<file path="config.mk">
export PLATFORM = ihp-sg13g2
export DESIGN_NAME = irq_router_flat
export DESIGN_NICKNAME = d
export VERILOG_FILES = /design/src/rtl/irq_router_if.sv /design/src/rtl/irq_router.sv /design/src/flat_wrapper.sv
export SDC_FILE = /design/constraint.sdc
export NUM_CORES = 1
export LEC_CHECK = 0
export CELL_PAD_IN_SITES_DETAIL_PLACEMENT = 0
export CELL_PAD_IN_SITES_GLOBAL_PLACEMENT = 1
export CORE_ASPECT_RATIO = 1.1
export CORE_MARGIN = 20
export CORE_UTILIZATION = 40
export CTS_BUF_LIST = sg13g2_buf_16
export CTS_CLUSTER_SIZE = 4
export DETAILED_ROUTE_END_ITERATION = 6
export DONT_BUFFER_PORTS = 1
export MAX_ROUTING_LAYER = Metal4
export PLACE_DENSITY_LB_ADDON = 0.1
export SKIP_LAST_GASP = 1
export SLEW_MARGIN = 5
export SYNTH_ARGS = -nofsm -noshare
export SYNTH_HDL_FRONTEND = slang
export SYNTH_SLANG_ARGS = --single-unit
export TNS_END_PERCENT = 50
</file>
<file path="constraint.sdc">
create_clock -name clk -period 3.5 [get_ports clk]
set_input_delay 0.175 -clock clk [delete_from_list [all_inputs] [get_ports clk]]
set_output_delay 0.175 -clock clk [all_outputs]
set_load 0.05 [all_outputs]
</file>
<file path="src/rtl/irq_router_if.sv">
// rtl/irq_router_if.sv - CPU-side request and pending-interrupt bus of irq_router
interface irq_router_if #(
  parameter int CPU_NB = 4,
  parameter int IRQ_W  = 32
);
  localparam int DEST_W = (CPU_NB > 1) ? $clog2(CPU_NB) : 1;

  logic [CPU_NB-1:0]             i_req_valid;
  logic [CPU_NB-1:0][DEST_W-1:0] i_req_dest;
  logic [CPU_NB-1:0][IRQ_W-1:0]  i_req_irq;
  logic [CPU_NB-1:0]             o_req_ready;
  logic [CPU_NB-1:0][IRQ_W-1:0]  i_irq_clr;
  logic [CPU_NB-1:0][IRQ_W-1:0]  o_irq;

  modport master (
    output i_req_valid, i_req_dest, i_req_irq, i_irq_clr,
    input  o_req_ready, o_irq
  );

  modport slave (
    input  i_req_valid, i_req_dest, i_req_irq, i_irq_clr,
    output o_req_ready, o_irq
  );
endinterface

</file>
<file path="src/rtl/irq_router.sv">
// rtl/irq_router.sv - round-robin inter-processor interrupt router with W1C pending bits
// Optional delivery/drop counters are built when IRQ_ROUTER_STATS_EN is defined.
module irq_router #(
  parameter int CPU_NB = 4,
  parameter int IRQ_W  = 32,
  parameter int DLY    = 2
) (
  input  logic         clk,
  input  logic         rst,
  irq_router_if.slave  bus,
  output logic         o_busy
`ifdef IRQ_ROUTER_STATS_EN
  ,
  output logic [15:0]  o_deliver_cnt,
  output logic [15:0]  o_drop_cnt
`endif
);
  localparam int DEST_W = (CPU_NB > 1) ? $clog2(CPU_NB) : 1;

  typedef enum logic [0:0] {IDLE, XFER} state_t;

  state_t                       state, state_nxt;
  logic [3:0]                   cnt;
  logic [DEST_W-1:0]            rr_ptr;
  logic [DEST_W-1:0]            gnt_idx;
  logic [DEST_W-1:0]            gnt_sel;
  logic                         gnt_found;
  logic [DEST_W-1:0]            dest_lat;
  logic [IRQ_W-1:0]             irq_lat;
  logic                         done;
  logic                         in_range;
  logic [CPU_NB-1:0][IRQ_W-1:0] irq_set;

  function automatic logic [DEST_W-1:0] wrap_idx(input int v);
    return DEST_W'(v % CPU_NB);
  endfunction

  // Scan downward so the closest valid index at or after rr_ptr is the last one written.
  always_comb begin
    gnt_found = 1'b0;
    gnt_sel   = '0;
    for (int k = CPU_NB - 1; k >= 0; k--) begin
      if (bus.i_req_valid[wrap_idx(int'(rr_ptr) + k)]) begin
        gnt_found = 1'b1;
        gnt_sel   = wrap_idx(int'(rr_ptr) + k);
      end
    end
  end

  assign done     = (state == XFER) && (cnt == 4'(DLY - 1));
  assign in_range = int'(dest_lat) < CPU_NB;
  assign o_busy   = (state == XFER);

  always_comb begin
    state_nxt = state;
    case (state)
      IDLE:    if (gnt_found) state_nxt = XFER;
      XFER:    if (done) state_nxt = IDLE;
      default: state_nxt = IDLE;
    endcase
  end

  always_ff @(posedge clk) begin
    if (rst) begin
      state    <= IDLE;
      cnt      <= '0;
      rr_ptr   <= '0;
      gnt_idx  <= '0;
      dest_lat <= '0;
      irq_lat  <= '0;
    end else begin
      state <= state_nxt;
      case (state)
        IDLE: begin
          cnt <= '0;
          if (gnt_found) begin
            gnt_idx  <= gnt_sel;
            dest_lat <= bus.i_req_dest[gnt_sel];
            irq_lat  <= bus.i_req_irq[gnt_sel];
          end
        end
        XFER: begin
          cnt <= cnt + 4'd1;
          if (done) rr_ptr <= wrap_idx(int'(gnt_idx) + 1);
        end
        default: cnt <= '0;
      endcase
    end
  end

  always_comb begin
    bus.o_req_ready = '0;
    for (int i = 0; i < CPU_NB; i++) begin
      bus.o_req_ready[i] = done && (gnt_idx == DEST_W'(i));
    end
  end

  // Out-of-range destinations match no index here, so the word is silently dropped.
  always_comb begin
    irq_set = '0;
    for (int d = 0; d < CPU_NB; d++) begin
      if (done && in_range && (dest_lat == DEST_W'(d))) irq_set[d] = irq_lat;
    end
  end

  // Set wins over a same-cycle clear of the same bit.
  always_ff @(posedge clk) begin
    if (rst) begin
      bus.o_irq <= '0;
    end else begin
      bus.o_irq <= (bus.o_irq & ~bus.i_irq_clr) | irq_set;
    end
  end

`ifdef IRQ_ROUTER_STATS_EN
  always_ff @(posedge clk) begin
    if (rst) begin
      o_deliver_cnt <= '0;
      o_drop_cnt    <= '0;
    end else if (done) begin
      if (in_range && (o_deliver_cnt != 16'hFFFF)) o_deliver_cnt <= o_deliver_cnt + 16'd1;
      if (!in_range && (o_drop_cnt != 16'hFFFF)) o_drop_cnt <= o_drop_cnt + 16'd1;
    end
  end
`endif
endmodule

</file>
<file path="src/flat_wrapper.sv">
// flat-port wrapper written by rule: the top's interface ports become plain ports
module irq_router_flat 
#(
  parameter int CPU_NB = 4,
  parameter int IRQ_W  = 32,
  parameter int DLY    = 2
)
  (clk, rst, o_busy, bus_i_req_valid, bus_i_req_dest, bus_i_req_irq, bus_i_irq_clr, bus_o_req_ready, bus_o_irq);
  irq_router_if #(.CPU_NB(CPU_NB), .IRQ_W(IRQ_W)) bus_i ();
  input  logic clk;
  input  logic rst;
  output logic o_busy;
  input wire logic [$bits(bus_i.i_req_valid)-1:0] bus_i_req_valid;
  input wire logic [$bits(bus_i.i_req_dest)-1:0] bus_i_req_dest;
  input wire logic [$bits(bus_i.i_req_irq)-1:0] bus_i_req_irq;
  input wire logic [$bits(bus_i.i_irq_clr)-1:0] bus_i_irq_clr;
  output wire logic [$bits(bus_i.o_req_ready)-1:0] bus_o_req_ready;
  output wire logic [$bits(bus_i.o_irq)-1:0] bus_o_irq;
  assign bus_i.i_req_valid = bus_i_req_valid;
  assign bus_i.i_req_dest = bus_i_req_dest;
  assign bus_i.i_req_irq = bus_i_req_irq;
  assign bus_i.i_irq_clr = bus_i_irq_clr;
  assign bus_o_req_ready = bus_i.o_req_ready;
  assign bus_o_irq = bus_i.o_irq;
  irq_router #(.CPU_NB(CPU_NB), .IRQ_W(IRQ_W), .DLY(DLY)) u_core (.clk(clk), .rst(rst), .bus(bus_i), .o_busy(o_busy));
endmodule
</file>
# --- Yosys cells after proc, flatten, opt, wreduce, memory -nomap -nowiden ---
# Index checks and enable logic that the tools add are counted.
op_classes:
  shifts: 0
  n_mux: 28
  mul: 0
  bitwise_logic: 4
  n_eq_ne: 7
  reduce_logical: 13
  add_sub_neg: 5
  div: 0
  n_lt_le_gt_ge: 5
op_table:
  columns: ["cell", "n"]
  rows:
  - ["$mux W32", 5]
  - ["$and A128 B128 Y128", 1]
  - ["$not A128 Y128", 1]
  - ["$or A128 B128 Y128", 1]
  - ["$bmux W32 S2", 1]
  - ["$lt A2 B3 Y1 const B", 5]
  - ["$mux W1", 10]
  - ["$mux W2", 5]
  - ["$logic_and A1 B1 Y1", 9]
  - ["$bmux W1 S2", 4]
  - ["$eq A2 B2 Y1 const B", 4]
  - ["$pmux W4 S2", 1]
  - ["$add A2 B1 Y2 const B", 2]
  - ["$add A2 B2 Y2 const B", 2]
  - ["$add A4 B1 Y4 const B", 1]
  - ["$bmux W2 S2", 1]
  - ["$eq A2 B1 Y1 const B", 2]
  - ["$eq A4 B1 Y1 const B", 1]
  - ["$logic_not A2 Y1", 2]
  - ["$reduce_and A2 Y1", 2]
  - ["$pmux W1 S2", 1]
  - ["$not A1 Y1", 1]
word_totals:
  latchBits: 0
  ram_bits: 0
  mem_bits_ro: 0
  regBits: 171
  output_inout_bits: 133
  in_bits: 270
  memories: 0

# --- Longest topological paths before layout ---
# Gate-level depths: netlist of run 1.
depth:
  depth_word: 9
  depth_mapped: 9

# --- Worst setup path before layout of run 1 ---
# OpenSTA, ideal clock, no wires.
synth_path:
  path_kind: "reg2out"
  start: "reg u_core.state, in the netlist u_core.o_busy"
  end: "out bus_o_req_ready[0]"
  slack_ps: 2155
  required_ps: 3325
  path_stages_with_launch: 5
  arrival_time_ps: 1170
  n_path_buf: 1
  cell_sequence: "dfrbpq_1 nor2b_2 nand3_1 buf_4 nor3_1"
synth_via:
  elab_chain_cells: 2
synth_rtl:
  columns: ["element", "line", "text"]
  rows:
  - ["from (decl)", "irq_router.sv:22", "state_t state, state_nxt;"]
  - ["from (signal assigned)", "irq_router.sv:72", "state <= state_nxt;"]
  - ["$logic_and A1 B1 Y1", "irq_router.sv:50", "assign done = (state == XFER) && (cnt == 4'(DLY - 1));"]
  - ["$logic_and A1 B1 Y1", "irq_router.sv:94", "bus.o_req_ready[i] = done && (gnt_idx == DEST_W'(i));"]
  - ["to (decl)", "flat_wrapper.sv:17", "output wire logic [$bits(bus_i.o_req_ready)-1:0] bus_o_req_ready;"]
# Every way passes these cells.

# --- Final worst setup path of run 1 ---
layout_path:
  start: "reg u_core.state, in the netlist u_core.o_busy"
  end: "reg, netlist name u_core.bus.o_irq[48]"
layout_via:
  elab_chain_cells: 4
layout_rtl:
  columns: ["element", "line", "text"]
  rows:
  - ["$logic_and A1 B1 Y1", "irq_router.sv:50", null]
  - ["$logic_and A1 B1 Y1", "irq_router.sv:102", "if (done && in_range && (dest_lat == DEST_W'(d))) irq_set[d] = irq_lat;"]
  - ["$mux W32", "irq_router.sv:102", null]
  - ["$or A128 B128 Y128", "irq_router.sv:111", "bus.o_irq <= (bus.o_irq & ~bus.i_irq_clr) | irq_set;"]
# Every way passes these cells.
# A chain may end at the register's enable or synchronous reset.

==> results of run 1 <==
==> flip-flops by register name (all words and copies together), names as in the netlist <==
name and cells:
u_core.bus.o_irq 128, u_core.dest_lat 2, u_core.cnt 4, u_core.o_busy 1
u_core.gnt_idx 2, u_core.rr_ptr 2, u_core.irq_lat 32
==> logic make-up (layout without fill, tap and decap cells) <==
| logic type | count (synthesis) | in the layout | synth area share [%] |
|---|---|---|---|
| xor+xnor | 4 | 4 | 0.352 |
| other cells | 1 | 171 | 0.0440 |
| buf+inv | 259 | 325 | 14.3 |
| simple gates | 309 | 309 | 16.8 |
| flops | 171 | 171 | 50.8 |
| compound gates | 275 | 275 | 17.8 |
==> worst max-delay path by stage <==
| stage | start | endpoint | slack [ps] |
|---|---|---|---|
| floorplan | u_core.o_busy | bus_o_req_ready[0] | 2150 |
| global placement | u_core.o_busy | u_core.bus.o_irq[48] | 1530 |
| detailed placement | u_core.o_busy | u_core.bus.o_irq[48] | 1450 |
| CTS | u_core.o_busy | u_core.bus.o_irq[48] | 1440 |
| global route | u_core.o_busy | u_core.bus.o_irq[48] | 1250 |
| finish | u_core.o_busy | u_core.bus.o_irq[48] | 1470 |
==> layer usage <==
metal | vias to the layer above | wire length, um
Metal5 | - | 0
Metal4 | 0 | 657
Metal3 | 89 | 23500
Metal2 | 3484 | 22800
Metal1 | 3880 | -
==> timing repair <==
action | CTS | global route
hold buffers | 9 | 0
hold endpoints to repair | 14 | 0
setup buffers | 0 | 0
endpoints found under the setup margin | 0 | 0
==> metrics by stage <==
stage                     setup WS (ps)  hold slack (ps)  cell area [um^2]
after global routing               1250             3.92             19400
after detailed placement           1450              294             16900
after floorplan                    2150              310             17700
after global placement             1530              292             16900
final                              1470            -34.4             19400
after CTS                          1440             1.97             19400
==> worst max-delay path, delay by kind of cell (launching register included) <==
kind / cells / cell delay (ps)
buffers and inverters: 2 / 550
AOI/OAI and AO/OA: 1 / 100
DFF: 1 / 350
and+or+nand+nor: 4 / 900
==> layout by cell type, fill, tap and decap left out, drive strengths merged, types with 39 or more instances in the layout <==
| cell | count |
|---|---|
| inv | 182 |
| dfrbpq | 171 |
| tiehi | 171 |
| nor2 | 140 |
| buf | 134 |
| a22oi | 129 |
| o21ai | 70 |
| nand2 | 42 |
| nand3 | 39 |
| a21oi | 39 |
==> power groups by stage <==
| stage | Sequential (mW) | Combinational, mW | Clock (mW) |
|---|---|---|---|
| global placement | 2.80 | 0.202 | 0 |
| global route | 2.78 | 0.250 | 2.94 |
| floorplan | 2.77 | 0.210 | 0 |
| detailed placement | 2.80 | 0.204 | 0 |
| finish | 2.78 | 0.219 | 2.82 |
| CTS | 2.78 | 0.216 | 2.86 |
==> area by class of cell <==
class | count | share of cell area, %
Clock buffer | 49 | 11.5
Tie cell | 171 | 6.41
Clock inverter | 11 | 0.309
Inverter | 171 | 4.81
Multi-Input combinational cell | 588 | 29.7
Timing Repair Buffer | 94 | 4.04
Sequential cell | 171 | 43.2
==> run summary, run 1 <==
status: finished, violations left
failing checks: negative hold slack, max-fanout violations
critical path data required time: 3660 ps
sequence of cells on the critical path: nor2b_2, nand3_1, nor3_2, buf_1, buf_1, a22oi_1, nor2_1
CP Launch Type: flip-flop
non-filler instance count after layout: 1255
dpl cells: 1184
Tmin final: 2030 ps
Total Wirelength: 47000 um
Final Max Tran Viols: 0
count of input and output buffers: 0
I/O pin cnt: 403
GP Congestion: 0.764
via count: 7453
multi-input logic area: 0.00576 mm^2
final antenna-violating net count: 0
# setup viols final: 0
TAP cells: 0
# diodes: 0
top cell type's share of synthesized area: 50.8%
Nets: 1516
# Max-Cap Violations: 0
crit path DAT: 2190 ps
Worst Hold End: u_core.bus.o_irq[95]
wire length per cell: 37.4 um
DRC viols: 0
vias in the first global route: 7853
Die H: 253 um
TritonCTS clock tree: done
Initial Util: 41.0%
Comb power frac: 3.8%
buffer depth of the longest clock path: 3
cell mode on critical path: buf_1
TritonRoute pass-1 iters: 5
dpl hpwl: 37800 um
Worst Skew: 7.16 ps
TritonCTS Sinks: 171
Metal4 Use GR: 0%
gr ovfl total: 0
Post-Syn Area: 0.0165 mm^2
GR peak layer: Metal2
Power Density: 300 mW/mm^2
vias per inst: 5.94
hold depth: 1
DR iter-0 viols: 367
HP Class: input pin to flip-flop
unrepaired setup endpoints after global routing: no
die area: 0.0591 mm^2
Slew headroom: 68.7%
most common cell in the netlist: dfrbpq_1
top cells by area, synth: dfrbpq_1 51%, a22oi_1 8.5%, nor2_1 6.2%, inv_1 5.6%, o21ai_1 3.9%
Flop pwr share: 47.7%
Int Power: 4.83 mW
final period utilization: 58.0%
worst-margin pin slew: 784 ps
Design Power: 5.82 mW
yosys warns: 1
Synth Instances: 1019
Top FF cell, synth: dfrbpq_1
fin util: 48.2%
Worst-path clk slew: 20 ps
Max Clk Rate: 493 MHz
largest net degree at the start of global routing: 108
Hold Vio Cnt, Final: 91
Filler Cell Count: 2428
Psw: 0.992 mW
Skew-Pair Late Insertion Delay: 290 ps
row cnt: 55
crit-path max FO: 8
register area: 0.00838 mm^2
r2r setup slk: 1470 ps
H-tree depth: 5
post-cts sizing count: 0
Area Growth Syn to Fin: 17.4%
CTS root buf: buf_16
Synth Area per Inst: 16.2 um^2
Peak supply drop: 10.9 mV
most common library cells after synthesis: 171 x dfrbpq_1, 170 x inv_1, 140 x nor2_1
flip-flop and latch count after synthesis: 171
max incr delay on CP: 360 ps
Slowest cell on crit path: nor3_2
Yosys top cell by area: dfrbpq_1
sequential fraction of the synthesis area: 50.8%
Unique masters post-synth: 31
initial antenna violation count: 0
Hold Startpoint: rst
setup TNS: 0 ps
first-pass GRT wire length: 66100 um
grt Metal3 use: 18.3%
Core Area: 0.0402 mm^2
crit path capture type: flip-flop
reg2reg path depth: 7
GR Layer Usage Metal2: 23.2%
Net Sw Frac: 17.0%
r2r endpoint: u_core.bus.o_irq[48]
P_leak: 1390 nW
share of cells above drive strength 1: 6.77%
startpoint of the worst register-to-register path: u_core.o_busy
clock group share of total power: 48.5%
floorplan die width: 234 um
GRT Util Overall: 14.2%
final hold slack: -34.4 ps
max-fanout violation count: 1
TritonCTS Buffers: 49
Setup CP Type: flip-flop to flip-flop
Note: power is estimated with default switching activity, not from simulation.
==> inputs of run 2 (changes only) <==
==> constraint.sdc (replaced) <==
create_clock -name clk -period 2.1 [get_ports clk]
set_input_delay 0.105 -clock clk [delete_from_list [all_inputs] [get_ports clk]]
set_output_delay 0.105 -clock clk [all_outputs]
set_load 0.05 [all_outputs]
==> run 2 against run 1 <==
Effect of this change: the flow still finishes with violations (negative hold slack, max-fanout violations); sequential cell count unchanged; worst hold slack worse by 50 ps; register-to-register slack worse by 1100 ps; total power up 70%; sequential share of layout area down 4.5 points; critical path depth unchanged; cell count up 12%; clock power up 68%; routed wire length up 6.6%; critical path type unchanged; critical endpoint is now u_core.bus.o_irq[77].
==> run summary, run 2 (synthesis results as in run 1) <==
first-pass GRT wire length: 70000 um
gr ovfl total: 0
Max Clk Rate: 564 MHz
Post-DP Area: 0.0170 mm^2
pre-CTS setup slack: 499 ps
count of input and output buffers: 0
Power Density: 458 mW/mm^2
final antenna-violating net count: 0
post-cts sizing count: 0
crit path DAT: 1940 ps
Metal4 Wirelength: 1120 um
share of cells above drive strength 1: 6.46%
Slowest cell on crit path: dlygate4sd3_1
post-route setup slack: 329 ps
DRC viols: 0
Area Growth Syn to Fin: 31.1%
Hold Vio Cnt, Final: 37
final hold slack: -84.9 ps
wl on Metal2: 24600 um
Die H: 253 um
post-CTS setup buffers: 0
worst-margin pin slew: 501 ps
vias per inst: 5.83
Total Wirelength: 50100 um
floorplan die width: 234 um
Largest register FFs: 128
max-fanout violation count: 1
non-filler instance count after layout: 1408
setup TNS: 0 ps
TritonCTS clock tree: done
# setup viols final: 0
GP Congestion: 0.769
wire length per cell: 35.6 um
DR iter-0 viols: 429
commonest non-fill, non-tap cells in the layout: 181 x inv_1, 171 x dfrbpq_1, 171 x tiehi
dpl cells: 1198
I/O pin cnt: 403
failing checks: negative hold slack, max-fanout violations
TAP cells: 0
Tmin final: 1770 ps
HP Class: input pin to flip-flop
H-tree depth: 5
CP Launch Type: flip-flop
final non-filler cell area: 0.0216 mm^2
fin util: 53.8%
row cnt: 55
initial antenna violation count: 0
Worst Skew: 5.99 ps
crit path capture type: flip-flop
die area: 0.0591 mm^2
Core Area: 0.0402 mm^2
Largest regs: u_core.bus.o_irq x128, u_core.irq_lat x32, u_core.cnt x4
Slew headroom: 80.0%
GRT Util Overall: 14.9%
Setup CP Type: flip-flop to flip-flop
delay-heaviest family, CP: simple AND/OR/NAND/NOR gates
TritonCTS Buffers: 49
Buf/Inv on CP: 2
TritonRoute pass-1 iters: 4
Peak supply drop: 9.26 mV
Skew-Pair Late Insertion Delay: 290 ps
P_leak: 1300 nW
TritonCTS Sinks: 171
dpl hpwl: 37600 um
CTS root buf: buf_16
Initial Util: 41.0%
max incr delay on CP: 390 ps
Nets: 1669
most common cell after layout, fill and taps aside: inv_1
final period utilization: 84.4%
hold_buf cts: 135
largest reg by FF count: u_core.bus.o_irq
crit-path max FO: 8
Worst-path clk slew: 20 ps
buffer depth of the longest clock path: 3
largest net degree at the start of global routing: 71
critical path data required time: 2270 ps
status: finished, violations left
# Max-Cap Violations: 0
unrepaired setup endpoints after global routing: no
via count: 8214
Final Max Tran Viols: 0
vias in the first global route: 8602
DR WL Metal3: 24300 um
# diodes: 0
sequence of cells on the critical path: nor2_1, and3_2, and3_2, buf_1, a22oi_1, nor2_1, dlygate4sd3_1
==> run 2: cell types whose count changed in the layout (fill, tap and decap cells not counted) <==
cell	change
buf_8	-1
buf_1	+21
buf_2	+7
dlygate4sd3_1	+126
==> run 2: worst reg2reg max path: cells and delay by family, from the launching register on <==
kind / cells / stage delay [ps]
AOI/OAI and AO/OA: 1 / 110
and+or+nand+nor: 4 / 690
buffers and inverters: 2 / 670
DFF: 1 / 190
==> run 2: final cells by class <==
class                      count  area (um^2)
clock buffer                  49         2220
multi-input combinational    588         5760
inverter                     171          933
fill                        2250        18600
timing repair buffer         247         3030
sequential                   171         8380
clock inverter                11         59.9
tie                          171         1240
==> run 2: worst paths after layout <==
check / startpoint / to / slack (ps) / cells after the start
worst max-delay path: u_core.cnt[2] / u_core.bus.o_irq[77] / 330 / 7
worst min-delay path: rst / u_core.bus.o_irq[4] / -80 / 1
worst max register to register: u_core.cnt[2] / u_core.bus.o_irq[77] / 330 / 7
worst min register to register: u_core.cnt[0] / u_core.cnt[0] / 330 / 1
==> run 2: per-stage QoR <==
step                      hold WS [ps]  total power [mW]
final                            -84.9              9.89
after global routing              12.7              10.1
after CTS                        0.488              9.92
after detailed placement           217              5.00
after global placement             217              5.00
after floorplan                    258              4.96
==> run 2: per-layer routing <==
layer	global-route usage, %	vias up	share of wire (%)
Metal1	-	4188	-
Metal2	25.1	3858	49
Metal3	18.6	168	49
Metal4	0	0	2.2
Metal5	-	-	0
==> run 2: power by group <==
group / internal [mW] / switching [mW] / total, mW
registers: 4.52 / 0.100 / 4.62
clock network: 3.39 / 1.34 / 4.73
logic: 0.254 / 0.282 / 0.536
